This run uses the ASAP7 PDK with modified .lib files. The gates' delay, capacitance and power values were changed, so the results differ from those of the original ASAP7. The other PDK files (.lef, .gds, wire RC) are unchanged.

[src/rtl/pipe_credit_sink.sv]
// rtl/pipe_credit_sink.sv - credit-gated show-ahead FIFO sink for a free-running valid-tagged pipeline (optional PIPE_CREDIT_SINK_ERR_EN)
module pipe_credit_sink #(
    parameter int DATA_WIDTH = 16,
    parameter int LATENCY    = 10,
    parameter int DEPTH      = 16
) (
    input  logic                               clk,
    input  logic                               arst_n,
    input  logic                               src_valid_in,
    output logic                               src_ready_out,
    input  logic signed [DATA_WIDTH-1:0]       pipe_data_in,
    input  logic                               pipe_valid_in,
    output logic signed [DATA_WIDTH-1:0]       dst_data_out,
    output logic                               dst_valid_out,
    input  logic                               dst_ready_in,
    output logic [$clog2(DEPTH+1)-1:0]         level_out,
    output logic [1:0]                         err_out
);

    localparam int PTR_W = $clog2(DEPTH);
    localparam int CNT_W = $clog2(DEPTH + 1);
    localparam logic [CNT_W-1:0] DEPTH_C = CNT_W'(DEPTH);
    localparam logic [CNT_W-1:0] CNT_ONE = CNT_W'(1);
    localparam logic [PTR_W-1:0] PTR_ONE = PTR_W'(1);

    logic signed [DATA_WIDTH-1:0] mem [DEPTH];
    logic [PTR_W-1:0] wr_ptr;
    logic [PTR_W-1:0] rd_ptr;
    logic [PTR_W-1:0] rd_next;
    logic [CNT_W-1:0] occupancy;
    logic [CNT_W-1:0] inflight;
    logic [CNT_W:0]   committed;
    logic             accept;
    logic             pop;
    logic             full;
    logic             wr_en;

    // Credits count both stored and still-travelling samples; registers only, so no loop through src_valid_in or dst_ready_in.
    assign committed     = {1'b0, occupancy} + {1'b0, inflight};
    assign src_ready_out = committed < {1'b0, DEPTH_C};
    assign accept        = src_valid_in && src_ready_out;
    assign dst_valid_out = occupancy != '0;
    assign pop           = dst_valid_out && dst_ready_in;
    assign full          = occupancy == DEPTH_C;
    assign wr_en         = pipe_valid_in && (!full || pop);
    assign rd_next       = rd_ptr + PTR_ONE;
    assign level_out     = occupancy;

    // Samples accepted upstream but not yet emerged from the pipeline; saturates at zero on a spurious arrival.
    always_ff @(posedge clk or negedge arst_n) begin
        if (!arst_n) begin
            inflight <= '0;
        end else if (accept && !pipe_valid_in) begin
            inflight <= inflight + CNT_ONE;
        end else if (pipe_valid_in && !accept && inflight != '0) begin
            inflight <= inflight - CNT_ONE;
        end
    end

    // Storage array; contents are only meaningful between rd_ptr and wr_ptr, so it carries no reset.
    always_ff @(posedge clk) begin
        if (wr_en) begin
            mem[wr_ptr] <= pipe_data_in;
        end
    end

    // Pointer and occupancy bookkeeping; a write and a pop together leave occupancy unchanged.
    always_ff @(posedge clk or negedge arst_n) begin
        if (!arst_n) begin
            wr_ptr    <= '0;
            rd_ptr    <= '0;
            occupancy <= '0;
        end else begin
            if (wr_en) begin
                wr_ptr <= wr_ptr + PTR_ONE;
            end
            if (pop) begin
                rd_ptr <= rd_next;
            end
            if (wr_en && !pop) begin
                occupancy <= occupancy + CNT_ONE;
            end else if (pop && !wr_en) begin
                occupancy <= occupancy - CNT_ONE;
            end
        end
    end

    // Registered head: the entry behind the popped one, or the incoming sample when it becomes the only entry.
    always_ff @(posedge clk or negedge arst_n) begin
        if (!arst_n) begin
            dst_data_out <= '0;
        end else if (pop) begin
            if (occupancy == CNT_ONE) begin
                if (wr_en) begin
                    dst_data_out <= pipe_data_in;
                end
            end else begin
                dst_data_out <= mem[rd_next];
            end
        end else if (wr_en && occupancy == '0) begin
            dst_data_out <= pipe_data_in;
        end
    end

`ifdef PIPE_CREDIT_SINK_ERR_EN
    logic       overflow;
    logic       underflow;
    logic [1:0] err_q;

    assign overflow  = pipe_valid_in && full && !pop;
    assign underflow = pipe_valid_in && !accept && inflight == '0;

    // Sticky protocol-error flags {underflow, overflow}; only reset clears them.
    always_ff @(posedge clk or negedge arst_n) begin
        if (!arst_n) begin
            err_q <= 2'b00;
        end else begin
            err_q <= err_q | {underflow, overflow};
        end
    end

    assign err_out = err_q;
`else
    assign err_out = 2'b00;
`endif

endmodule

[config.mk]
export PLATFORM = asap7
export DESIGN_NAME = pipe_credit_sink
export DESIGN_NICKNAME = d
export VERILOG_FILES = /design/src/rtl/pipe_credit_sink.sv
export SDC_FILE = /design/constraint.sdc
export NUM_CORES = 1
export LEC_CHECK = 0
export BUFFER_PORTS_ARGS = -buffer_cell BUFx2_ASAP7_75t_R
export CAP_MARGIN = 15
export CORE_ASPECT_RATIO = 1.75
export CORE_MARGIN = 0.5
export CORE_UTILIZATION = 26
export CORNER = TC
export DETAILED_ROUTE_END_ITERATION = 8
export PLACE_DENSITY = 0.48
export SYNTH_ARGS = -nofsm -noshare
export SYNTH_HDL_FRONTEND = slang
export SYNTH_SLANG_ARGS = --single-unit
export TC_NLDM_LIB_FILES = /design/modified/asap7sc7p5t_AO_RVT_TT_nldm_211120.lib /design/modified/asap7sc7p5t_INVBUF_RVT_TT_nldm_220122.lib /design/modified/asap7sc7p5t_OA_RVT_TT_nldm_211120.lib /design/modified/asap7sc7p5t_SIMPLE_RVT_TT_nldm_211120.lib /design/modified/asap7sc7p5t_SEQ_RVT_TT_nldm_220123.lib
[constraint.sdc]
# times in ps, capacitances in fF
create_clock -name clk -period 345 [get_ports clk]
set_input_delay 69 -clock clk [delete_from_list [all_inputs] [get_ports clk]]
set_output_delay 69 -clock clk [all_outputs]
set_load 1 [all_outputs]
[asap7_excerpts/config.mk]
# From asap7/config.mk (excerpt)
# A value set with ?= is a default, which the design's own settings replace.
export DONT_USE_CELLS          = *x1p*_ASAP7* *xp*_ASAP7*
export DONT_USE_CELLS          += SDF* ICG*
export IO_PLACER_H             ?= M4
export IO_PLACER_V             ?= M5
export PLACE_DENSITY ?= 0.60
export MIN_ROUTING_LAYER       ?= M2
export MIN_CLK_ROUTING_LAYER   ?= M4
export MAX_ROUTING_LAYER       ?= M7
[asap7_excerpts/tech.lef]
# From asap7/lef/asap7_tech_1x_201209.lef (excerpt)
LAYER M1
  TYPE ROUTING ;
  DIRECTION VERTICAL ;
  PITCH 0.036 ;
  WIDTH 0.018 ;
END M1
LAYER M2
  TYPE ROUTING ;
  DIRECTION HORIZONTAL ;
  WIDTH 0.018 ;
  PITCH 0.045 0.036 ;
END M2
LAYER M3
  TYPE ROUTING ;
  DIRECTION VERTICAL ;
  PITCH 0.036 ;
  WIDTH 0.018 ;
END M3
LAYER M4
  TYPE ROUTING ;
  DIRECTION HORIZONTAL ;
  PITCH 0.048 ;
  WIDTH 0.024 ;
END M4
LAYER M5
  TYPE ROUTING ;
  DIRECTION VERTICAL ;
  PITCH 0.048 ;
  WIDTH 0.024 ;
END M5
LAYER M6
  TYPE ROUTING ;
  DIRECTION HORIZONTAL ;
  PITCH 0.064 ;
  WIDTH 0.032 ;
END M6
LAYER M7
  TYPE ROUTING ;
  DIRECTION VERTICAL ;
  PITCH 0.064 ;
  WIDTH 0.032 ;
  TYPE ROUTING ;
  DIRECTION VERTICAL ;
END M7
# From asap7/lef/asap7sc7p5t_28_R_1x_220121a.lef (excerpt)
SITE asap7sc7p5t
  CLASS CORE ;
  SIZE 0.054 BY 0.270 ;
END asap7sc7p5t
[asap7_excerpts/setRC.tcl]
# From asap7/setRC.tcl (excerpt)
# kohm/um and fF/um, for estimates until the routed wires are extracted.
set_layer_rc -layer M2 -resistance 4.62311E-02 -capacitance 1.84542E-01
set_layer_rc -layer M3 -resistance 3.63251E-02 -capacitance 1.53955E-01
set_layer_rc -layer M4 -resistance 2.03083E-02 -capacitance 1.89434E-01
set_layer_rc -layer M5 -resistance 1.93005E-02 -capacitance 1.71593E-01
set_layer_rc -layer M6 -resistance 1.18619E-02 -capacitance 1.76146E-01
set_layer_rc -layer M7 -resistance 1.25311E-02 -capacitance 1.47030E-01
set_wire_rc -signal -resistance 3.23151E-02 -capacitance 1.73323E-01
set_wire_rc -clock -resistance 5.13971E-02 -capacitance 1.44549E-01
[asap7_excerpts/modified/cells.lib]
/* modified .lib (not the original values) */
/* Excerpt of the modified library that the flow read. Cells: for some kinds of gate, the type with
   the most total area after synthesis of the first run. It also covers part of the worst setup path
   after layout of the first run. Delay tables are given for some arcs of that path, cut to the rows
   and columns near its slews and loads. Of an arc's conditions, only those that set its delay on
   the path are kept. The other tables are samples, cut to their first index points. All files have
   the units and conditions of the first. Everything else is left out. */
/* /design/modified/asap7sc7p5t_AO_RVT_TT_nldm_211120.lib (modified) */
library (asap7sc7p5t_AO_RVT_TT_nldm_211120) {
  delay_model : table_lookup;
  capacitive_load_unit (1,ff);
  leakage_power_unit : "1pW";
  time_unit : "1ps";
  voltage_unit : "1V";
  nom_voltage : 0.7;
  lu_table_template (delay_template_7x7_x1) {
    variable_1 : input_net_transition;
    variable_2 : total_output_net_capacitance;
  }
  power_lut_template (power_template_7x7_x1) {
    variable_1 : input_transition_time;
    variable_2 : total_output_net_capacitance;
  }
  cell (AO21x1_ASAP7_75t_R) {
    area : 0.08748;
    leakage_power () {
      value : 251.159;
    }
    pin (Y) {
      direction : output;
      function : "(A1 * A2) + (B)";
      max_capacitance : 46.08;
      timing () {
        related_pin : "B";
        timing_sense : positive_unate;
        timing_type : combinational;
        when : "(!A1 * A2)";
        cell_rise (delay_template_7x7_x1) {
          index_1 ("5, 10, 20");
          index_2 ("0.72, 1.44, 2.88");
          values ( \
            "10.7261, 13.1322, 17.686", \
            "12.1014, 14.5121, 19.0769", \
            "14.4167, 16.8348, 21.4089" \
          );
        }
      }
      internal_power () {
        related_pin : "B";
        when : "(!A1 * !A2)";
        rise_power (power_template_7x7_x1) {
          index_1 ("5, 10, 20");
          index_2 ("0.72, 1.44");
          values ( \
            "0.075804, 0.0788445", \
            "0.072684, 0.0755528", \
            "0.069627, 0.0720448" \
          );
        }
      }
    }
    pin (A1) {
      direction : input;
      capacitance : 0.467061;
    }
    pin (A2) {
      direction : input;
      capacitance : 0.478817;
    }
    pin (B) {
      direction : input;
      capacitance : 0.479419;
    }
  }
}
/* /design/modified/asap7sc7p5t_INVBUF_RVT_TT_nldm_220122.lib (modified) */
library (asap7sc7p5t_INVBUF_RVT_TT_nldm_211120) {
  lu_table_template (delay_template_7x7_x1) {
    variable_1 : input_net_transition;
    variable_2 : total_output_net_capacitance;
  }
  cell (BUFx2_ASAP7_75t_R) {
    area : 0.0729;
    leakage_power () {
      value : 151.433;
    }
    pin (Y) {
      direction : output;
      function : "A";
      max_capacitance : 92.16;
      timing () {
        related_pin : "A";
        timing_sense : positive_unate;
        timing_type : combinational;
        cell_rise (delay_template_7x7_x1) {
          index_1 ("5, 10");
          index_2 ("1.44, 2.88");
          values ( \
            "11.9974, 14.3463", \
            "13.2567, 15.5563" \
          );
        }
      }
    }
    pin (A) {
      direction : input;
      capacitance : 0.443452;
    }
  }
  cell (INVx1_ASAP7_75t_R) {
    area : 0.04374;
    leakage_power () {
      value : 81.8541;
    }
    pin (Y) {
      direction : output;
      function : "!A";
      max_capacitance : 46.08;
      timing () {
        related_pin : "A";
        timing_sense : negative_unate;
        timing_type : combinational;
        cell_rise (delay_template_7x7_x1) {
          index_1 ("5, 10");
          index_2 ("0.72, 1.44");
          values ( \
            "4.835, 6.88887", \
            "6.08955, 8.13113" \
          );
        }
      }
    }
    pin (A) {
      direction : input;
      capacitance : 0.762511;
    }
  }
}
/* /design/modified/asap7sc7p5t_OA_RVT_TT_nldm_211120.lib (modified) */
library (asap7sc7p5t_OA_RVT_TT_nldm_211120) {
  lu_table_template (delay_template_7x7_x1) {
    variable_1 : input_net_transition;
    variable_2 : total_output_net_capacitance;
  }
  cell (OA21x2_ASAP7_75t_R) {
    area : 0.10206;
    leakage_power () {
      value : 199.161;
    }
    pin (Y) {
      direction : output;
      function : "(A1 * B) + (A2 * B)";
      max_capacitance : 92.16;
    }
    pin (A1) {
      direction : input;
      capacitance : 0.460388;
    }
    pin (A2) {
      direction : input;
      capacitance : 0.48546;
    }
    pin (B) {
      direction : input;
      capacitance : 0.475303;
    }
  }
  cell (OA221x2_ASAP7_75t_R) {
    area : 0.23328;
    pin (Y) {
      direction : output;
      function : "(A1 * B1 * C) + (A1 * B2 * C) + (A2 * B1 * C) + (A2 * B2 * C)";
      max_capacitance : 92.16;
      timing () {
        related_pin : "A2";
        timing_sense : positive_unate;
        timing_type : combinational;
        when : "(!A1 * B1 * B2 * C)";
        cell_fall (delay_template_7x7_x1) {
          index_1 ("10, 20");
          index_2 ("1.44, 2.88");
          values ( \
            "43.0369, 47.4857", \
            "46.2454, 50.6958" \
          );
        }
      }
    }
    pin (A1) {
      direction : input;
      capacitance : 0.718825;
    }
    pin (A2) {
      direction : input;
      capacitance : 0.770329;
    }
    pin (B1) {
      direction : input;
      capacitance : 0.703503;
    }
    pin (B2) {
      direction : input;
      capacitance : 0.757421;
    }
    pin (C) {
      direction : input;
      capacitance : 0.745443;
    }
  }
}
/* /design/modified/asap7sc7p5t_SIMPLE_RVT_TT_nldm_211120.lib (modified) */
library (asap7sc7p5t_SIMPLE_RVT_TT_nldm_211120) {
  lu_table_template (delay_template_7x7_x1) {
    variable_1 : input_net_transition;
    variable_2 : total_output_net_capacitance;
  }
  power_lut_template (power_template_7x7_x1) {
    variable_1 : input_transition_time;
    variable_2 : total_output_net_capacitance;
  }
  cell (AND3x1_ASAP7_75t_R) {
    area : 0.08748;
    leakage_power () {
      value : 202.528;
    }
    pin (Y) {
      direction : output;
      function : "(A * B * C)";
      max_capacitance : 46.08;
      timing () {
        related_pin : "C";
        timing_sense : positive_unate;
        timing_type : combinational;
        cell_rise (delay_template_7x7_x1) {
          index_1 ("20, 40, 80");
          index_2 ("0.72, 1.44, 2.88");
          values ( \
            "30.7222, 35.1266, 42.7323", \
            "34.1465, 38.6589, 46.3788", \
            "39.391, 43.9981, 51.8616" \
          );
        }
      }
    }
    pin (A) {
      direction : input;
      capacitance : 0.489497;
    }
    pin (B) {
      direction : input;
      capacitance : 0.459002;
    }
    pin (C) {
      direction : input;
      capacitance : 0.458401;
    }
  }
  cell (FAx1_ASAP7_75t_R) {
    area : 0.20412;
    leakage_power () {
      value : 277.968;
    }
    pin (CON) {
      direction : output;
      function : "(!A * !B) + (!A * !CI) + (!B * !CI)";
      max_capacitance : 46.08;
      timing () {
        related_pin : "CI";
        timing_sense : negative_unate;
        timing_type : combinational;
        when : "(!A * B)";
        cell_rise (delay_template_7x7_x1) {
          index_1 ("10, 20");
          index_2 ("0.72, 1.44");
          values ( \
            "18.868, 24.3249", \
            "21.7049, 27.2438" \
          );
        }
      }
    }
    pin (SN) {
      direction : output;
      function : "(A * B * !CI) + (A * !B * CI) + (!A * B * CI) + (!A * !B * !CI)";
      max_capacitance : 46.08;
    }
    pin (A) {
      direction : input;
      capacitance : 2.06446;
    }
    pin (B) {
      direction : input;
      capacitance : 2.25628;
    }
    pin (CI) {
      direction : input;
      capacitance : 1.68874;
    }
  }
  cell (NAND2x1_ASAP7_75t_R) {
    area : 0.08748;
    leakage_power () {
      value : 183.383;
    }
    pin (Y) {
      direction : output;
      function : "(!A) + (!B)";
      max_capacitance : 46.08;
      timing () {
        related_pin : "A";
        timing_sense : negative_unate;
        timing_type : combinational;
        cell_rise (delay_template_7x7_x1) {
          index_1 ("5, 10");
          index_2 ("0.72, 1.44, 2.88");
          values ( \
            "13.0751, 16.81, 24.0947", \
            "15.2365, 19.094, 26.3544" \
          );
        }
      }
    }
    pin (A) {
      direction : input;
      capacitance : 1.0793;
    }
    pin (B) {
      direction : input;
      capacitance : 1.07946;
    }
  }
  cell (NOR2x1_ASAP7_75t_R) {
    area : 0.08748;
    leakage_power () {
      value : 90.2691;
    }
    pin (Y) {
      direction : output;
      function : "(!A * !B)";
      max_capacitance : 46.08;
      timing () {
        related_pin : "A";
        timing_sense : negative_unate;
        timing_type : combinational;
        cell_rise (delay_template_7x7_x1) {
          index_1 ("5, 10");
          index_2 ("0.72, 1.44, 2.88");
          values ( \
            "9.21118, 11.9957, 17.4812", \
            "10.7035, 13.51, 19.024" \
          );
        }
      }
      internal_power () {
        related_pin : "B";
        rise_power (power_template_7x7_x1) {
          index_1 ("5, 10, 20");
          index_2 ("0.72, 1.44");
          values ( \
            "0.255451, 0.260457", \
            "0.247352, 0.255055", \
            "0.241791, 0.245896" \
          );
        }
      }
    }
    pin (A) {
      direction : input;
      capacitance : 0.871183;
    }
    pin (B) {
      direction : input;
      capacitance : 0.884947;
    }
  }
  cell (OR3x1_ASAP7_75t_R) {
    area : 0.08748;
    leakage_power () {
      value : 136.325;
    }
    pin (Y) {
      direction : output;
      function : "(A) + (B) + (C)";
      max_capacitance : 46.08;
      timing () {
        related_pin : "A";
        timing_sense : positive_unate;
        timing_type : combinational;
        cell_rise (delay_template_7x7_x1) {
          index_1 ("5, 10");
          index_2 ("0.72, 1.44, 2.88");
          values ( \
            "11.7081, 14.4012, 19.519", \
            "13.1828, 15.8707, 20.9966" \
          );
        }
      }
    }
    pin (A) {
      direction : input;
      capacitance : 0.603339;
    }
    pin (B) {
      direction : input;
      capacitance : 0.564123;
    }
    pin (C) {
      direction : input;
      capacitance : 0.564415;
    }
  }
  cell (TIEHIx1_ASAP7_75t_R) {
    area : 0.04374;
    leakage_power () {
      value : 1.03466;
    }
    pin (H) {
      direction : output;
      function : "1";
    }
  }
  cell (XNOR2x2_ASAP7_75t_R) {
    area : 0.16038;
    leakage_power () {
      value : 425.767;
    }
    pin (Y) {
      direction : output;
      function : "(A * B) + (!A * !B)";
      max_capacitance : 92.16;
      timing () {
        related_pin : "B";
        timing_sense : negative_unate;
        timing_type : combinational;
        when : "!A";
        cell_fall (delay_template_7x7_x1) {
          index_1 ("5, 10, 20, 40");
          index_2 ("1.44, 2.88");
          values ( \
            "37.5425, 41.5622", \
            "39.1744, 43.157", \
            "42.062, 46.0713", \
            "46.378, 50.382" \
          );
        }
      }
    }
    pin (A) {
      direction : input;
      capacitance : 1.04074;
    }
    pin (B) {
      direction : input;
      capacitance : 1.00617;
    }
  }
}
/* /design/modified/asap7sc7p5t_SEQ_RVT_TT_nldm_220123.lib (modified) */
library (asap7sc7p5t_SEQ_RVT_TT_nldm_220123) {
  lu_table_template (delay_template_7x7) {
    variable_1 : input_net_transition;
    variable_2 : total_output_net_capacitance;
  }
  power_lut_template (passive_power_template_7x1) {
    variable_1 : input_transition_time;
  }
  cell (DFFASRHQNx1_ASAP7_75t_R) {
    area : 0.37908;
    pin (QN) {
      direction : output;
      function : "IQN";
      max_capacitance : 46.08;
      timing () {
        related_pin : "CLK";
        timing_sense : non_unate;
        timing_type : rising_edge;
        cell_fall (delay_template_7x7) {
          index_1 ("5, 10, 20");
          index_2 ("1.44, 2.88, 5.76, 11.52");
          values ( \
            "47.6691, 55.1172, 66.1291, 83.8532", \
            "49.0835, 56.5352, 67.5471, 85.2751", \
            "51.8379, 59.2911, 70.3049, 88.0344" \
          );
        }
      }
    }
    pin (CLK) {
      direction : input;
      capacitance : 0.555479;
    }
    pin (D) {
      direction : input;
      capacitance : 0.674015;
    }
    pin (RESETN) {
      direction : input;
      capacitance : 0.887748;
    }
    pin (SETN) {
      direction : input;
      capacitance : 1.29534;
    }
    ff (IQN,IQNN) {
      clear : "!SETN";
      clocked_on : "CLK";
      next_state : "!D";
      preset : "!RESETN";
    }
  }
  cell (DFFHQNx1_ASAP7_75t_R) {
    area : 0.2916;
    leakage_power () {
      value : 496.232;
    }
    pin (QN) {
      direction : output;
      function : "IQN";
      max_capacitance : 46.08;
    }
    pin (CLK) {
      direction : input;
      capacitance : 0.569683;
      internal_power () {
        when : "(!D * !QN)";
        fall_power (passive_power_template_7x1) {
          index_1 ("5, 10, 20");
          values ( \
            "0.504977, 0.501956, 0.496765" \
          );
        }
      }
    }
    pin (D) {
      direction : input;
      capacitance : 0.670586;
    }
    ff (IQN,IQNN) {
      clocked_on : "CLK";
      next_state : "!D";
    }
  }
}
The following results are with the modified .lib, not the original.
; ---- Yosys cells after proc, flatten, opt, wreduce, memory -nomap -nowiden
; Memories as Yosys holds them, arrays and structs flattened.
; Index checks and enable logic that the tools add are counted.
; W data, S select, Z words.
[totals]
elab_cells = 49
output_inout_bits = 25
ff_bits = 34
mem_count = 1
ram_bits = 256
[classes]
n_reduce_logical = 22
add_sub_neg = 7
eq_ne = 3
magnitude_cmp = 1
mux = 10
[memory_table]
columns = name, words, width, read_ports, rd_ports_with_merged_regs, write_ports, line
row1 = mem, 16, 16, 1, 0, 1, 26  ; logic signed [DATA_WIDTH-1:0] mem [DEPTH];
[op_table]
columns = op, n
row1 = $mux W16, 4
row2 = $mux W5, 4
row3 = $add A5 B1 Y5 const B, 2
row4 = $reduce_bool A5 Y1, 2
row5 = $sub A5 B1 Y5 const B, 2
row6 = $logic_and A1 B1 Y1, 9
row7 = $add A4 B1 Y4 const B, 2
row8 = $add A5 B5 Y6, 1
row9 = $lt A6 B5 Y1 const B, 1
row10 = $reduce_bool A2 Y1, 3
row11 = $eq A5 B1 Y1 const B, 1
row12 = $eq A5 B5 Y1 const B, 1
row13 = $logic_not A1 Y1, 5
row14 = $logic_not A5 Y1, 1
row15 = $ne A3 B3 Y1 const B, 1
row16 = $mux W1, 2
row17 = $reduce_and A2 Y1, 1
row18 = $logic_or A1 B1 Y1, 1

; ---- Longest topological paths before layout
; Gate-level depths: netlist of the first run.
[depth]
ltp_word = 8
ltp_mapped = 10

; ---- Least setup slack after synthesis of the first run
; Ideal clock, no wire load.
[synth_path]
kind = flip-flop to flip-flop
from = register inflight[2]
to = register inflight[3]
setup_ps = 7.2
slack_ps = -1.1
stages_incl_launch_ff = 10
required_ps = 337.8
arrival_time_ps = 339.0
path_buffers = 1
period_less_slack_ps = 346.1
cell_sequence = DFFASRHQNx1 -> OA21x2 -> OA221x2 -> AND2x2 -> BUFx3 -> MAJx2 -> FAx1 -> AND3x1 -> AO21x1 -> XNOR2x2
[synth_between]
elab_chain_len = 7
[synth_lines]
columns = element, line
row1 = from (decl), 31  ; logic [CNT_W-1:0] inflight;
row2 = from (signal assigned), 54  ; inflight <= inflight + CNT_ONE;
row3 = from (signal assigned), 56  ; inflight <= inflight - CNT_ONE;
row4 = $add A5 B5 Y6 *, 39  ; assign committed = {1'b0, occupancy} + {1'b0, inflight};
row5 = $lt A6 B5 Y1 *, 40  ; assign src_ready_out = committed < {1'b0, DEPTH_C};
row6 = net src_ready_out, 10  ; output logic src_ready_out,
row7 = $logic_and A1 B1 Y1 *, 41  ; assign accept = src_valid_in && src_ready_out;
row8 = $logic_not A1 Y1, 55  ; end else if (pipe_valid_in && !accept && inflight != '0) begin
row9 = $logic_and A1 B1 Y1 (2 in series), 55
row10 = $reduce_bool A2 Y1 (no source line), -
; The timed path passes the listed nets; every way through them passes the cells marked *. The select of a mux whose other input is x is not followed.
; A chain may end at the register's enable or synchronous reset.

; ---- Worst setup path in the final report of the first run
[layout_path]
from = register inflight[3]
to = register inflight[3]
[layout_between]
elab_chain_len = 7
[layout_lines]
columns = element, line
row1 = $add A5 B5 Y6, 39
row2 = $lt A6 B5 Y1, 40
row3 = $logic_and A1 B1 Y1, 41
row4 = $logic_not A1 Y1, 55
row5 = $logic_and A1 B1 Y1 (2 in series), 55
row6 = $reduce_bool A2 Y1 (no source line), -
; Parallel ways exist; a longest one is shown, timed or not. The select of a mux whose other input is x is not followed.

; ---- Cells and area after synthesis of the first run, for the excerpt's cell types
[synth_cell_usage]
columns = cell, n, area_um2
row1 = DFFHQNx1, 256, 74.650
row2 = AO21x1, 259, 22.657
row3 = NOR2x1, 179, 15.659
row4 = DFFASRHQNx1, 34, 12.889
row5 = BUFx2, 145, 10.570
row6 = OA21x2, 101, 10.308
row7 = NAND2x1, 85, 7.436
row8 = INVx1, 90, 3.937
row9 = OR3x1, 37, 3.237
row10 = XNOR2x2, 12, 1.925
row11 = AND3x1, 21, 1.837
row12 = OA221x2, 1, 0.233
row13 = FAx1, 1, 0.204
row14 = TIEHIx1, 1, 0.044
row15 = other types (29), 268, 31.668
row16 = all cells, 1490, 197.253

; ---- Worst setup path after layout of the first run, arc by arc
; Extracted parasitics: loads include the wires, and delays are computed at the effective capacitance, not at the whole load.
[layout_path_start]
kind = flip-flop to flip-flop
launch_clock_arrival_ps = 57.9
[layout_path_arcs]
columns = cell, pins, edge_in_out, input_wire_delay_ps, input_slew_ps, output_load_fF, cell_delay_ps
row1 = DFFASRHQNx1, CLK->QN, rise->fall, 0.0, 12.9, 4.70, 64.1
row2 = OA31x2, A1->Y, fall->fall, 0.4, 43.2, 0.80, 34.0
row3 = OA221x2, A2->Y, fall->fall, 0.1, 12.6, 1.17, 43.0
row4 = AND2x2, A->Y, fall->fall, 0.1, 14.3, 1.77, 28.3
row5 = MAJx2, C->Y, fall->fall, 0.2, 13.3, 1.82, 28.7
row6 = FAx1, CI->CON, fall->rise, 0.1, 12.9, 1.42, 25.0
row7 = AND3x1, C->Y, rise->rise, 0.1, 41.2, 0.51, 33.0
row8 = AO21x1, B->Y, rise->rise, 0.0, 13.4, 1.10, 14.1
row9 = XNOR2x2, B->Y, rise->fall, 0.1, 11.4, 0.92, 38.1
[layout_capture]
arrival_time_ps = 367.3
required_ps = 399.1
slack_ps = 31.8

The following results are with the modified .lib, not the original.
==> results.txt, run 1 <==
The number of clock buffers added by TritonCTS is 18. Setup repair after global routing left no endpoint under its margin. For the overall track demand over capacity in global routing, the log shows 0.0674. The total non-filler cell area in the finished layout came out at 212 sq um.

Summed over all layers, the global routing overflow is 0. The cell type with the highest aggregate area in the netlist is DFFHQNx1. Number of buffers inserted by port buffering: 43. The number of hold buffers added after CTS was 0. For the gate count after technology mapping, the log shows 1490.

STA classifies the critical path startpoint as a flip-flop. In the final timing run, aggregate negative setup slack is 0 ps. The remaining max-slew budget at the tightest pin was 0.518. Summing all placed instances gives a cell area of 204 sq um. The count of final hold-check violations came out at 0. The path class of the tightest hold or removal check is in2async. Across the run, the number of max-cap violations was 0.

The run finished with clean final reports. The tools report the end point of the critical path as inflight[3]$_DFFE_PN0P_. Number of slew-limit violations in the final report: 0.

The final standard cell utilization of the core came out at 0.282. The setup path with the least slack is of type reg2reg. Setup violations remaining at the end of the flow were counted as 0. CTS saw 290 sinks.

The repair_antennas step left the layout with diodes totalling 0. The highest metal layer carrying signal wires in the routed design is M5. The effective utilization at floorplan is 0.263, and the number of warnings reported in the yosys synthesis log is 1.

The number of violations reported at the end of detailed-routing iteration 0 came out at 309. The number of cells on the worst reg-to-reg path is 8. The pre-antenna-repair detailed-routing pass consisted of 4 iterations.

Leakage power: 283 nW. The total length of routed M4 wires was 227 um; the number of buffer and inverter stages on the critical path was 0. The startpoint identified for the worst register-to-register timing path is inflight[3]$_DFFE_PN0P_. The mean area per synthesized cell was 0.132 sq um; the data required time of the critical path was 399 ps.

The switching share of total power came out at 0.369. The overall routed net length came out at 4640 um. For this run, design rule violations remaining after detail routing come to 0.

Compared with the post-synthesis result, the final layout area differs by 7.29%. The core area is 750 sq um. The run gives 5.73 mV as the worst supply voltage drop on vdd. Clock tree root driver cell: BUFx8. The number of different library cells used by synthesis comes to 43. The smallest clock period supported by the final layout is computed as 313 ps. After detailed routing, the wire length on M2 is 1740 um.

Number of placed I/O pins: 46. After detailed routing, the M3 layer carries 2590 um of wire. Fraction of the yosys area taken by sequential cells: 0.444. The kind of cell with the highest combined delay on the critical path is compound AO/OA/AOI/OAI gates. The tools report the relative contribution of sequential cells to total power as 0.406. The critical path goes through OA31x2 -> OA221x2 -> AND2x2 -> MAJx2 -> FAx1 -> AND3x1 -> AO21x1 -> XNOR2x2.

Data arrives at the worst endpoint at 367 ps. The internal portion of the total power is 3.20 mW. The power dissipated by switching net loads came out at 1.87 mW.

For this run, the top clock speed supported by timing is 3.19 GHz. The critical path starts at inflight[3]$_DFFE_PN0P_. For this design, the slowest cell found on the critical path is DFFASRHQNx1.

Clock power share: 0.140. The tools report the via count of the first global-routing pass as 11900. Cell area after synthesis: 197 sq um. The tools report the total number of vias as 13000.

The power per cell area was 24000 nW/um^2; the part of the cycle the worst path needs was 0.908. The number of cells on the critical path works out to 8. Setup slack on the worst reg-to-reg path comes out at 32 ps. The clock input transition at the sequential cells of the worst setup and hold paths was 13 ps. The H-tree level count is 1, and the total power after layout is 5.07 mW. The post-cts gate resize count was 0.

After floorplanning, the core was divided into 134 placement rows. Using the TritonRoute via totals, the vias-per-cell ratio works out to 7.36. The die is 37.4 um tall.

The endpoint identified for the worst register-to-register timing path is inflight[3]$_DFFE_PN0P_. The detail route stage leaves a number of antenna-violating nets equal to 0. On the worst path, the slowest cell contributes a delay of 64 ps.

After clock tree synthesis, the setup repair step added 0 buffers. The fraction of layout cells with a size suffix above 1 came out at 0.248. The biggest fanout along the worst timing path came out at 6.

The logs give 0.455 for the part of the power in combinational logic and 1514 for the final net count. After synthesis, the cell types taking the most area are DFFHQNx1, AO21x1, NOR2x1. The post-synthesis sequential element count was 290; the maximum number of pins on one net before global-route repair was 59. TritonCTS built the clock tree.

The clock arrives with 5.62 ps of skew. Overall die area: 817 sq um. The chip width came out at 21.8 um. The logs give 3200 um for the placed wire-length estimate after detailed placement and 0.545 for the final weighted congestion in routability-driven placement. The wire length of the first global-routing pass was 6950 um. The share of Yosys cell area claimed by the top area cell type was 0.378; the maximum root-to-sink buffer count was 3.

The tools report the endpoint class of the critical path as a flip-flop. For the pin with the worst max-slew slack, the measured transition is 154 ps. After detailed routing, the average wire length per cell comes to 2.62 um. Clock latency on the worst-skew pair, taken at its later pin, is 60 ps.
-- cell type report --
class / count / area [sq um]
tap: 268 / 7.81
inverter: 90 / 3.94
clock buffer: 30 / 7.36
sequential: 290 / 87.5
tie: 36 / 1.57
timing repair buffer: 106 / 9.64
fill: 3223 / 539
multi-input combinational: 950 / 93.7
clock inverter: 1 / 0.0729
-- worst min path at each step --
stage	slack, ps	cells after the start	endpoint
final	32	1	inflight[2]$_DFFE_PN0P_
after global routing	29	1	inflight[1]$_DFFE_PN0P_
after CTS	31	1	inflight[1]$_DFFE_PN0P_
after detailed placement	45	1	mem[4][11]$_DFFE_PP_
after global placement	44	1	mem[4][11]$_DFFE_PP_
after floorplan	42	1	mem[4][11]$_DFFE_PP_
-- cell usage after synthesis, drive strengths merged --
cell,count
OA33,2
OAI22,1
OAI21,18
OR4,6
AND3,21
TIELO,1
OA21,101
AND2,19
OA31,1
BUF,158
NAND2,88
AND4,17
OA22,23
DFFHQN,256
INV,90
MAJ,1
AOI21,16
AO211,1
FA,1
OR5,1
XOR2,1
NOR3,1
OR3,37
OR2,32
OA221,1
AO221,7
OA211,29
XNOR2,13
TIEHI,1
NOR2,179
AO32,53
DFFASRHQN,34
AO22,5
AOI211,5
AO222,9
AO21,260
AOI22,1
-- cell usage in the layout, fill, tap and decap left out, drive strengths merged, types with 19 or more instances in the layout --
cell type / instances
AND2: 19
TIEHI: 34
NAND2: 88
OA21: 101
INV: 91
DFFASRHQN: 34
NOR2: 179
AO32: 53
OR3: 37
AO21: 260
DFFHQN: 256
BUF: 136
OA22: 23
OR2: 32
OA211: 29
AND3: 21
-- layer usage --
| layer | track usage | up-vias |
|---|---|---|
| M4 | 0.00586 | 55 |
| M6 | 0 | 0 |
| M3 | 0.160 | 518 |
| M2 | 0.143 | 7411 |
| M7 | 0 | - |
| M1 | - | 5057 |
| M5 | 0.0130 | 0 |
-- sequential cells by signal, indices dropped and copies added (netlist names) --
signal	count
rd_ptr	4
inflight	5
dst_data_out	16
mem	256
level_out	5
wr_ptr	4
-- worst register-to-register path, stage by stage (launching register included) --
cell	delay [ps]
DFFASRHQNx1	64
OA31x2	34
OA221x2	43
AND2x2	28
MAJx2	29
FAx1	25
AND3x1	33
AO21x1	14
XNOR2x2	38
-- power groups by stage --
| stage | clock network (mW) | registers [mW] | logic [mW] |
|---|---|---|---|
| finish | 0.709 | 2.06 | 2.31 |
| CTS | 0.722 | 2.06 | 2.31 |
| global route | 0.746 | 2.09 | 2.43 |
| detailed placement | 0 | 2.08 | 2.30 |
| global placement | 0 | 2.08 | 2.29 |
| floorplan | 0 | 2.02 | 2.01 |
-- per-stage QoR --
step | setup WS (ps) | cells | hold WS [ps]
CTS | 30.4 | 1771 | 30.9
global placement | 28.1 | 1740 | 44.4
detailed placement | 31.5 | 1740 | 45.1
finish | 31.8 | 1771 | 31.6
floorplan | 2.64 | 1524 | 42.4
global route | 24.0 | 1771 | 29.4
-- cell families after synthesis --
kind of cell,Yosys count,synth area share
AND/OR/NAND/NOR,401,0.181
adder cells (fa/ha/maj),2,0.00170
flip-flops,290,0.444
other,2,0.000443
XOR/XNOR,14,0.0115
AO/OA/AOI/OAI,533,0.281
buffers and inverters,248,0.0808
Note: power is estimated with default switching activity, not from simulation.
==> inputs of run 2 (changes only) <==
--- a/config.mk
+++ b/config.mk
@@ -14,4 +14,5 @@
 export DETAILED_ROUTE_END_ITERATION = 8
 export PLACE_DENSITY = 0.48
+export SETUP_SLACK_MARGIN = 50.0
 export SYNTH_ARGS = -nofsm -noshare
 export SYNTH_HDL_FRONTEND = slang
==> constraint.sdc (replaced) <==
# times in ps, capacitances in fF
create_clock -name clk -period 345 [get_ports clk]
set_input_delay 51.75 -clock clk [delete_from_list [all_inputs] [get_ports clk]]
set_output_delay 51.75 -clock clk [all_outputs]
set_load 1 [all_outputs]
The following results are with the modified .lib, not the original.
==> results.txt, run 2 (synthesis results as in run 1) <==
The number of cells on the worst reg-to-reg path came out at 8 (unchanged). The overall routed net length is 4600 um (-0.78%). The number of flip-flops in the largest register works out to 256 (unchanged).

The run finished with clean final reports. The number of inserted diodes is 0 (unchanged), and the actual slew at the worst max-slew pin is 145 ps (-8.95 ps). The data required time of the critical path came out at 399 ps (about the same). Cell row count: 134 (unchanged). The run gives 13100 (+0.77%) as the total number of vias.

The number of buffers inserted by port buffering came out at 43 (unchanged). The number of max-cap violations was 0 (unchanged). The most flop-heavy register is mem. The run gives 1 (unchanged) as the H-tree level count. The tools report the maximum frequency from static timing analysis as 3.31 GHz (+3.7%).

By startpoint and endpoint, the worst setup path is classified as reg2reg. The final standard cell utilization of the core came out at 0.284 (+0.00190). Overall overflow remaining after global route: 0 (unchanged). The post-route minimum period is 302 ps (-11.2 ps), and the overall die area is 817 sq um (unchanged).

For the number of slew-limit violations in the final report, the log shows 0 (unchanged). The tree is rooted in a BUFx8. The endpoint class of the critical path is a flip-flop. The final net count came out at 1532 (+1.2%).

Walking the worst path, the cells encountered are OA21x2 -> OA221x2 -> AND2x4 -> MAJx2 -> FAx1 -> AND3x1 -> AO21x1 -> XNOR2x2. Leaving out fill and tap cells, the most frequent cell in the layout is AO21x1. TritonCTS built the clock tree. The total DRC errors in the routed layout is 0 (unchanged), and the final weighted congestion in routability-driven placement is 0.546 (+0.20%). Stage delay of the slowest cell on the critical path: 57 ps (-7 ps). The setup slack on the worst flop-to-flop path was 43 ps (+11 ps). Worst hold slack across all endpoints: 10.9 ps (-20.6 ps). The tools report the post-route antenna net violation count as 0 (unchanged). The worst clock skew was 6.77 ps (+1.15 ps). The fraction of layout cells with a size suffix above 1 came out at 0.260 (+0.0122). For the via count of the first global-routing pass, the log shows 12000 (+0.72%).

Final standard cell count with taps included and fillers excluded: 1789 (+1.0%). The chip width was 21.8 um (unchanged). The path class of the tightest hold or removal check is in2async. The number of placed I/O pins is 46 (unchanged).

STA classifies the critical path startpoint as a flip-flop. Overall track demand over capacity in global routing: 0.0665 (-0.000891). The logs give 3 (unchanged) for the maximum root-to-sink buffer count and 59 ps (-2 ps) for the later-pin clock latency in the skew report.

Setup repair after global routing could not meet its margin everywhere. Compared with the post-synthesis result, the final layout area differs by 8.01%. The tools report the worst supply voltage drop on vdd as 4.35 mV (-24%). The run gives 750 sq um (unchanged) as the core area. The number of clock sinks came out at 290 (unchanged). The total of endpoints with negative setup slack in the final report was 0 (unchanged); the first-pass detailed-route iteration total was 4 (unchanged).

In the layout the commonest cells are AO21x1, DFFHQNx1, NOR2x1, OA21x2, INVx1. The part of the cycle the worst path needs is 0.875 (-0.0325). The largest individual stage delay along the critical path comes from the cell DFFASRHQNx1. The tools report the endpoint arrival time on the critical path as 356 ps (-12 ps).

The run gives 0 ps (unchanged) as the setup TNS. The logs give 268 (-13%) for the number of violations reported at the end of detailed-routing iteration 0 and 56 (-5.1%) for the maximum number of pins on one net before global-route repair. The average wire per standard cell is 2.57 um (-1.8%), and the count of final hold-check violations is 0 (unchanged). The number of clock buffers inserted by TritonCTS was 18 (unchanged). The count of placed standard cells including taps is 1742 (+0.11%), and the leakage power is 286 nW (+0.92%). For the effective utilization at floorplan, the log shows 0.263 (unchanged). The clock input transition at the sequential cells of the worst setup and hold paths came out at 13 ps (about the same).

The height of the die is 37.4 um (unchanged). The wire length of the first global-routing pass was 6860 um (-1.3%); the detail-routed via count per cell was 7.35 (-0.24%). The remaining max-slew budget at the tightest pin is 0.546 (+0.0280), and the placed wire-length estimate after detailed placement is 3180 um (-0.53%).

The biggest fanout along the worst timing path works out to 4 (-2). In the final layout, the registers with the most flip-flops are mem (256), dst_data_out (16). The power per cell area is 23900 nW/um^2 (-0.28%).
## run 2: cell count changes in the layout (fill, tap and decap cells not counted), moves of 2 or more
cell and change:
AND4x1 -4, AND4x2 +4, BUFx2 +2, BUFx6f -8
AND2x2 -2, BUFx12f +2, BUFx3 +24
## run 2: worst paths after layout
kind | from | endpoint
max | level_out[2]$_DFFE_PN0P_ | inflight[3]$_DFFE_PN0P_
min | arst_n | inflight[0]$_DFFE_PN0P_
max reg2reg | level_out[2]$_DFFE_PN0P_ | inflight[3]$_DFFE_PN0P_
min reg2reg | mem[4][11]$_DFFE_PP_ | mem[4][11]$_DFFE_PP_
max in group asynchronous | arst_n | dst_data_out[8]$_DFFE_PN0P_
min in group clk | pipe_data_in[3] | mem[10][3]$_DFFE_PP_
## run 2: per-stage QoR
stage,total power [mW],worst slack (ps),cell area (sq um)
6_report,5.09,43.0,213
3_3_place_gp,4.38,22.6,204
4_1_cts,5.10,41.4,212
2_1_floorplan,4.03,8.40,199
5_1_grt,5.30,39.5,213
3_5_place_dp,4.40,23.2,204
## run 2: critical path, delay by kind of cell, from the launching register on
kind                     cells  cell delay [ps]
AO/OA/AOI/OAI                3               93
adder cells (fa/ha/maj)      2               50
flip-flops                   1               57
XOR/XNOR                     1               38
AND/OR/NAND/NOR              2               60
## run 2: layer usage
| metal | GRT usage | wire length, um | share of wire | vias to the layer above |
|---|---|---|---|---|
| M1 | - | - | - | 5092 |
| M2 | 0.139 | 1720 | 0.37 | 7483 |
| M3 | 0.160 | 2590 | 0.56 | 504 |
| M4 | 0.00572 | 217 | 0.047 | 63 |
| M5 | 0.0120 | 80 | 0.017 | 0 |
| M6 | 0 | 0 | 0 | 0 |
| M7 | 0 | 0 | 0 | - |
## run 2: layout make-up
class	instances	area, sq um
clock buffers	29	6.93
well taps	268	7.81
tie cells	36	1.57
multi-input cells	950	94.0
fillers	3242	537
inverters	90	3.94
clock inverters	2	0.131
repair buffers	124	11.2
flip-flops and latches	290	87.5
## run 2: timing repair
item | 4_1_cts | 5_1_grt
pin swaps | 5 | 2
setup endpoints to repair | 100 | 55
cloned | 0 | 0
hold buffers | 0 | 0
resized for setup | 5 | 11
setup buffers | 11 | 5
## run 2: power breakdown
group / switching, mW / internal [mW] / total [mW]
Sequential: 0.322 / 1.72 / 2.04
Clock: 0.382 / 0.302 / 0.684
Combinational: 1.18 / 1.19 / 2.36
==> inputs of run 3 (changes only) <==
- SETUP_SLACK_MARGIN: 50.0 -> 30.0
The following results are with the modified .lib, not the original.
==> results.txt, run 3 (synthesis results as in run 1) <==
The average wire per standard cell came out at 2.57 um (about the same). The tools report the maximum number of pins on one net before global-route repair as 56 (unchanged). The maximum root-to-sink buffer count was 3 (unchanged); the number of slew-limit violations in the final report was 0 (unchanged).

The overall overflow remaining after global route was 0 (unchanged); the effective utilization at floorplan was 0.263 (unchanged). The clock tree root driver cell is BUFx8. The H-tree level count is 1 (unchanged).

The total power after layout is 5.07 mW (-0.50%). For the post-placement setup slack, the log shows 23.2 ps (unchanged). The post-route antenna net violation count came out at 0 (unchanged).

The number of cells on the worst reg-to-reg path works out to 8 (unchanged). The overall routed net length was 4590 um (-0.33%). The class of the tightest hold or removal check was in2async.

The number of clock sinks was 290 (unchanged); the placed wire-length estimate after detailed placement was 3180 um (unchanged). Setup repair after global routing left no endpoint under its margin. The number of violations reported at the end of detailed-routing iteration 0 was 256 (-4.5%). The internal power contribution is 3.19 mW (-0.59%), and the worst clock skew is 6.79 ps (+0.0234 ps).

For the wire length of the first global-routing pass, the log shows 6850 um (-0.23%). The run gives 0 (unchanged) as the count of final hold-check violations. The run gives 12000 (-0.45%) as the via count of the first global-routing pass.

The flow ran to the end, and the final reports show no timing, DRC or antenna violations. Traced cell by cell, the critical path runs through OA21x2 -> OA221x2 -> AND2x4 -> MAJx2 -> FAx1 -> AND3x1 -> AO21x1 -> XNOR2x2. The setup TNS is 0 ps (unchanged), and the core area is 750 sq um (unchanged).

For the final setup slack of the worst path, the log shows 41.0 ps (-1.96 ps). The number of flip-flops in the largest register is 256 (unchanged), and the final net count is 1526 (-0.39%). The highest-delay cell along the critical path was DFFASRHQNx1. Actual slew at the worst max-slew pin: 148 ps (+3.01 ps). Stage delay of the slowest cell on the critical path: 57 ps (about the same).

The logs give 0 (unchanged) for the total DRC errors in the routed layout and 0 (unchanged) for the number of max-cap violations. Most common library cell in the layout ignoring fill and taps: AO21x1. In the final layout, the registers with the most flip-flops are mem (256), dst_data_out (16). The tools report the leakage power as 285 nW (-0.41%). The path type of the worst setup path is reg2reg. The part of the cycle the worst path needs came out at 0.881 (+0.00567). The tools report the later-pin clock latency in the skew report as 59 ps (about the same).

The total number of vias is 13200 (+0.061%). The height of the die is 37.4 um (unchanged), and the number of buffers inserted by port buffering is 43 (unchanged). The detail-routed via count per cell is 7.38 (+0.40%), and the fraction of layout cells with a size suffix above 1 is 0.256 (-0.00425). The power dissipated by switching net loads was 1.88 mW (-0.34%); the clock input transition at the sequential cells of the worst setup and hold paths was 13 ps (about the same). The power per cell area was 23900 nW/um^2 (about the same); the biggest fanout along the worst timing path was 4 (unchanged). The worst register-to-register path begins at level_out[2]$_DFFE_PN0P_.

The relative contribution of sequential cells to total power is 0.403 (+0.002). The number of inserted diodes was 0 (unchanged). For the endpoint arrival time on the critical path, the log shows 358 ps (+2 ps). The logs give 46 (unchanged) for the number of placed I/O pins and 399 ps (about the same) for the data required time of the critical path.

The tools report the remaining max-slew budget at the tightest pin as 0.537 (-0.00940). The worst register-to-register path ends at inflight[3]$_DFFE_PN0P_. The clock power share was 0.135 (about the same).

The library cells used most frequently in the layout, excluding fill and tap cells, are AO21x1, DFFHQNx1, NOR2x1, OA21x2, INVx1. The logs give 4.32 mV (-0.70%) for the worst supply voltage drop on vdd and 2 (-2) for the first-pass detailed-route iteration total. The logs give 0.283 (-0.00115) for the final standard cell utilization of the core and 0.0663 (-0.000150) for the overall track demand over capacity in global routing. The chip width is 21.8 um (unchanged). The area added between synthesis and finish was 7.58%. The tools report the total of endpoints with negative setup slack in the final report as 0 (unchanged).

TritonCTS built the clock tree. The overall die area came out at 817 sq um (unchanged). For the number of clock buffers inserted by TritonCTS, the log shows 18 (unchanged). The part of the power in combinational logic came out at 0.461 (-0.003).

The switching share of total power works out to 0.370 (+0.000569). Maximum frequency from static timing analysis: 3.29 GHz (-0.64%). Endpoint class of the critical path: a flip-flop. The tools report the type of origin of the critical path as a flip-flop. The post-route minimum period was 304 ps (+1.96 ps). The setup slack on the worst flop-to-flop path came out at 41 ps (-2 ps). The register with the most flip-flops in the final layout is mem.

Final weighted congestion in routability-driven placement: 0.546 (unchanged). For the cell row count, the log shows 134 (unchanged).
[run 3: stage by stage]
stage          cell area (sq um)  hold slack (ps)  std cells
6_report                     212             11.0       1783
2_1_floorplan                199             34.4       1524
3_5_place_dp                 204             45.0       1742
5_1_grt                      212             9.63       1783
4_1_cts                      211             10.4       1775
3_3_place_gp                 204             44.0       1742
[run 3: how the worst max path moves through the flow]
stage,from,endpoint,slack (ps),depth (start not counted)
after floorplan,inflight[2]$_DFFE_PN0P_,inflight[3]$_DFFE_PN0P_,8,9
after global placement,inflight[3]$_DFFE_PN0P_,inflight[3]$_DFFE_PN0P_,23,8
after detailed placement,inflight[3]$_DFFE_PN0P_,inflight[3]$_DFFE_PN0P_,23,8
after CTS,inflight[1]$_DFFE_PN0P_,inflight[3]$_DFFE_PN0P_,33,8
after global routing,level_out[2]$_DFFE_PN0P_,mem[3][12]$_DFFE_PP_,33,7
final,level_out[2]$_DFFE_PN0P_,inflight[3]$_DFFE_PN0P_,41,8
[run 3: per-layer routing]
layer | global-route usage | up-vias | wire, um
M3 | 0.159 | 506 | 2580
M1 | - | 5080 | -
M7 | 0 | - | 0
M2 | 0.139 | 7516 | 1710
M4 | 0.00572 | 48 | 223
M5 | 0.0120 | 0 | 71
M6 | 0 | 0 | 0
[run 3: power groups by stage]
stage          registers (mW)  clock network (mW)  logic [mW]
4_1_cts                  2.05               0.700        2.34
3_3_place_gp             2.07                   0        2.31
2_1_floorplan            2.02                   0        2.01
3_5_place_dp             2.07                   0        2.32
5_1_grt                  2.07               0.726        2.47
6_report                 2.04               0.685        2.34
[run 3: cell type report]
cell class	instances	area, sq um
fill	3255	538
multi-input combinational	950	93.8
sequential	290	87.5
timing repair buffer	118	10.5
tap	268	7.81
clock buffer	29	6.93
inverter	90	3.94
tie	36	1.57
clock inverter	2	0.131
[run 3: worst max-delay path, delay by kind of cell, from the launching register on]
kind	cells	cell delay, ps
AOI/OAI and AO/OA	3	93
and+or+nand+nor	2	60
DFF	1	57
adders and majority gates	2	52
xor gates and xnor gates	1	38
[run 3: timing repair]
item	in CTS	in global routing
pin swaps	1	3
cloned	0	0
hold buffers	0	0
setup buffers	2	8
resized for setup	0	4
hold endpoints to repair	0	0
setup endpoints to repair	1	45
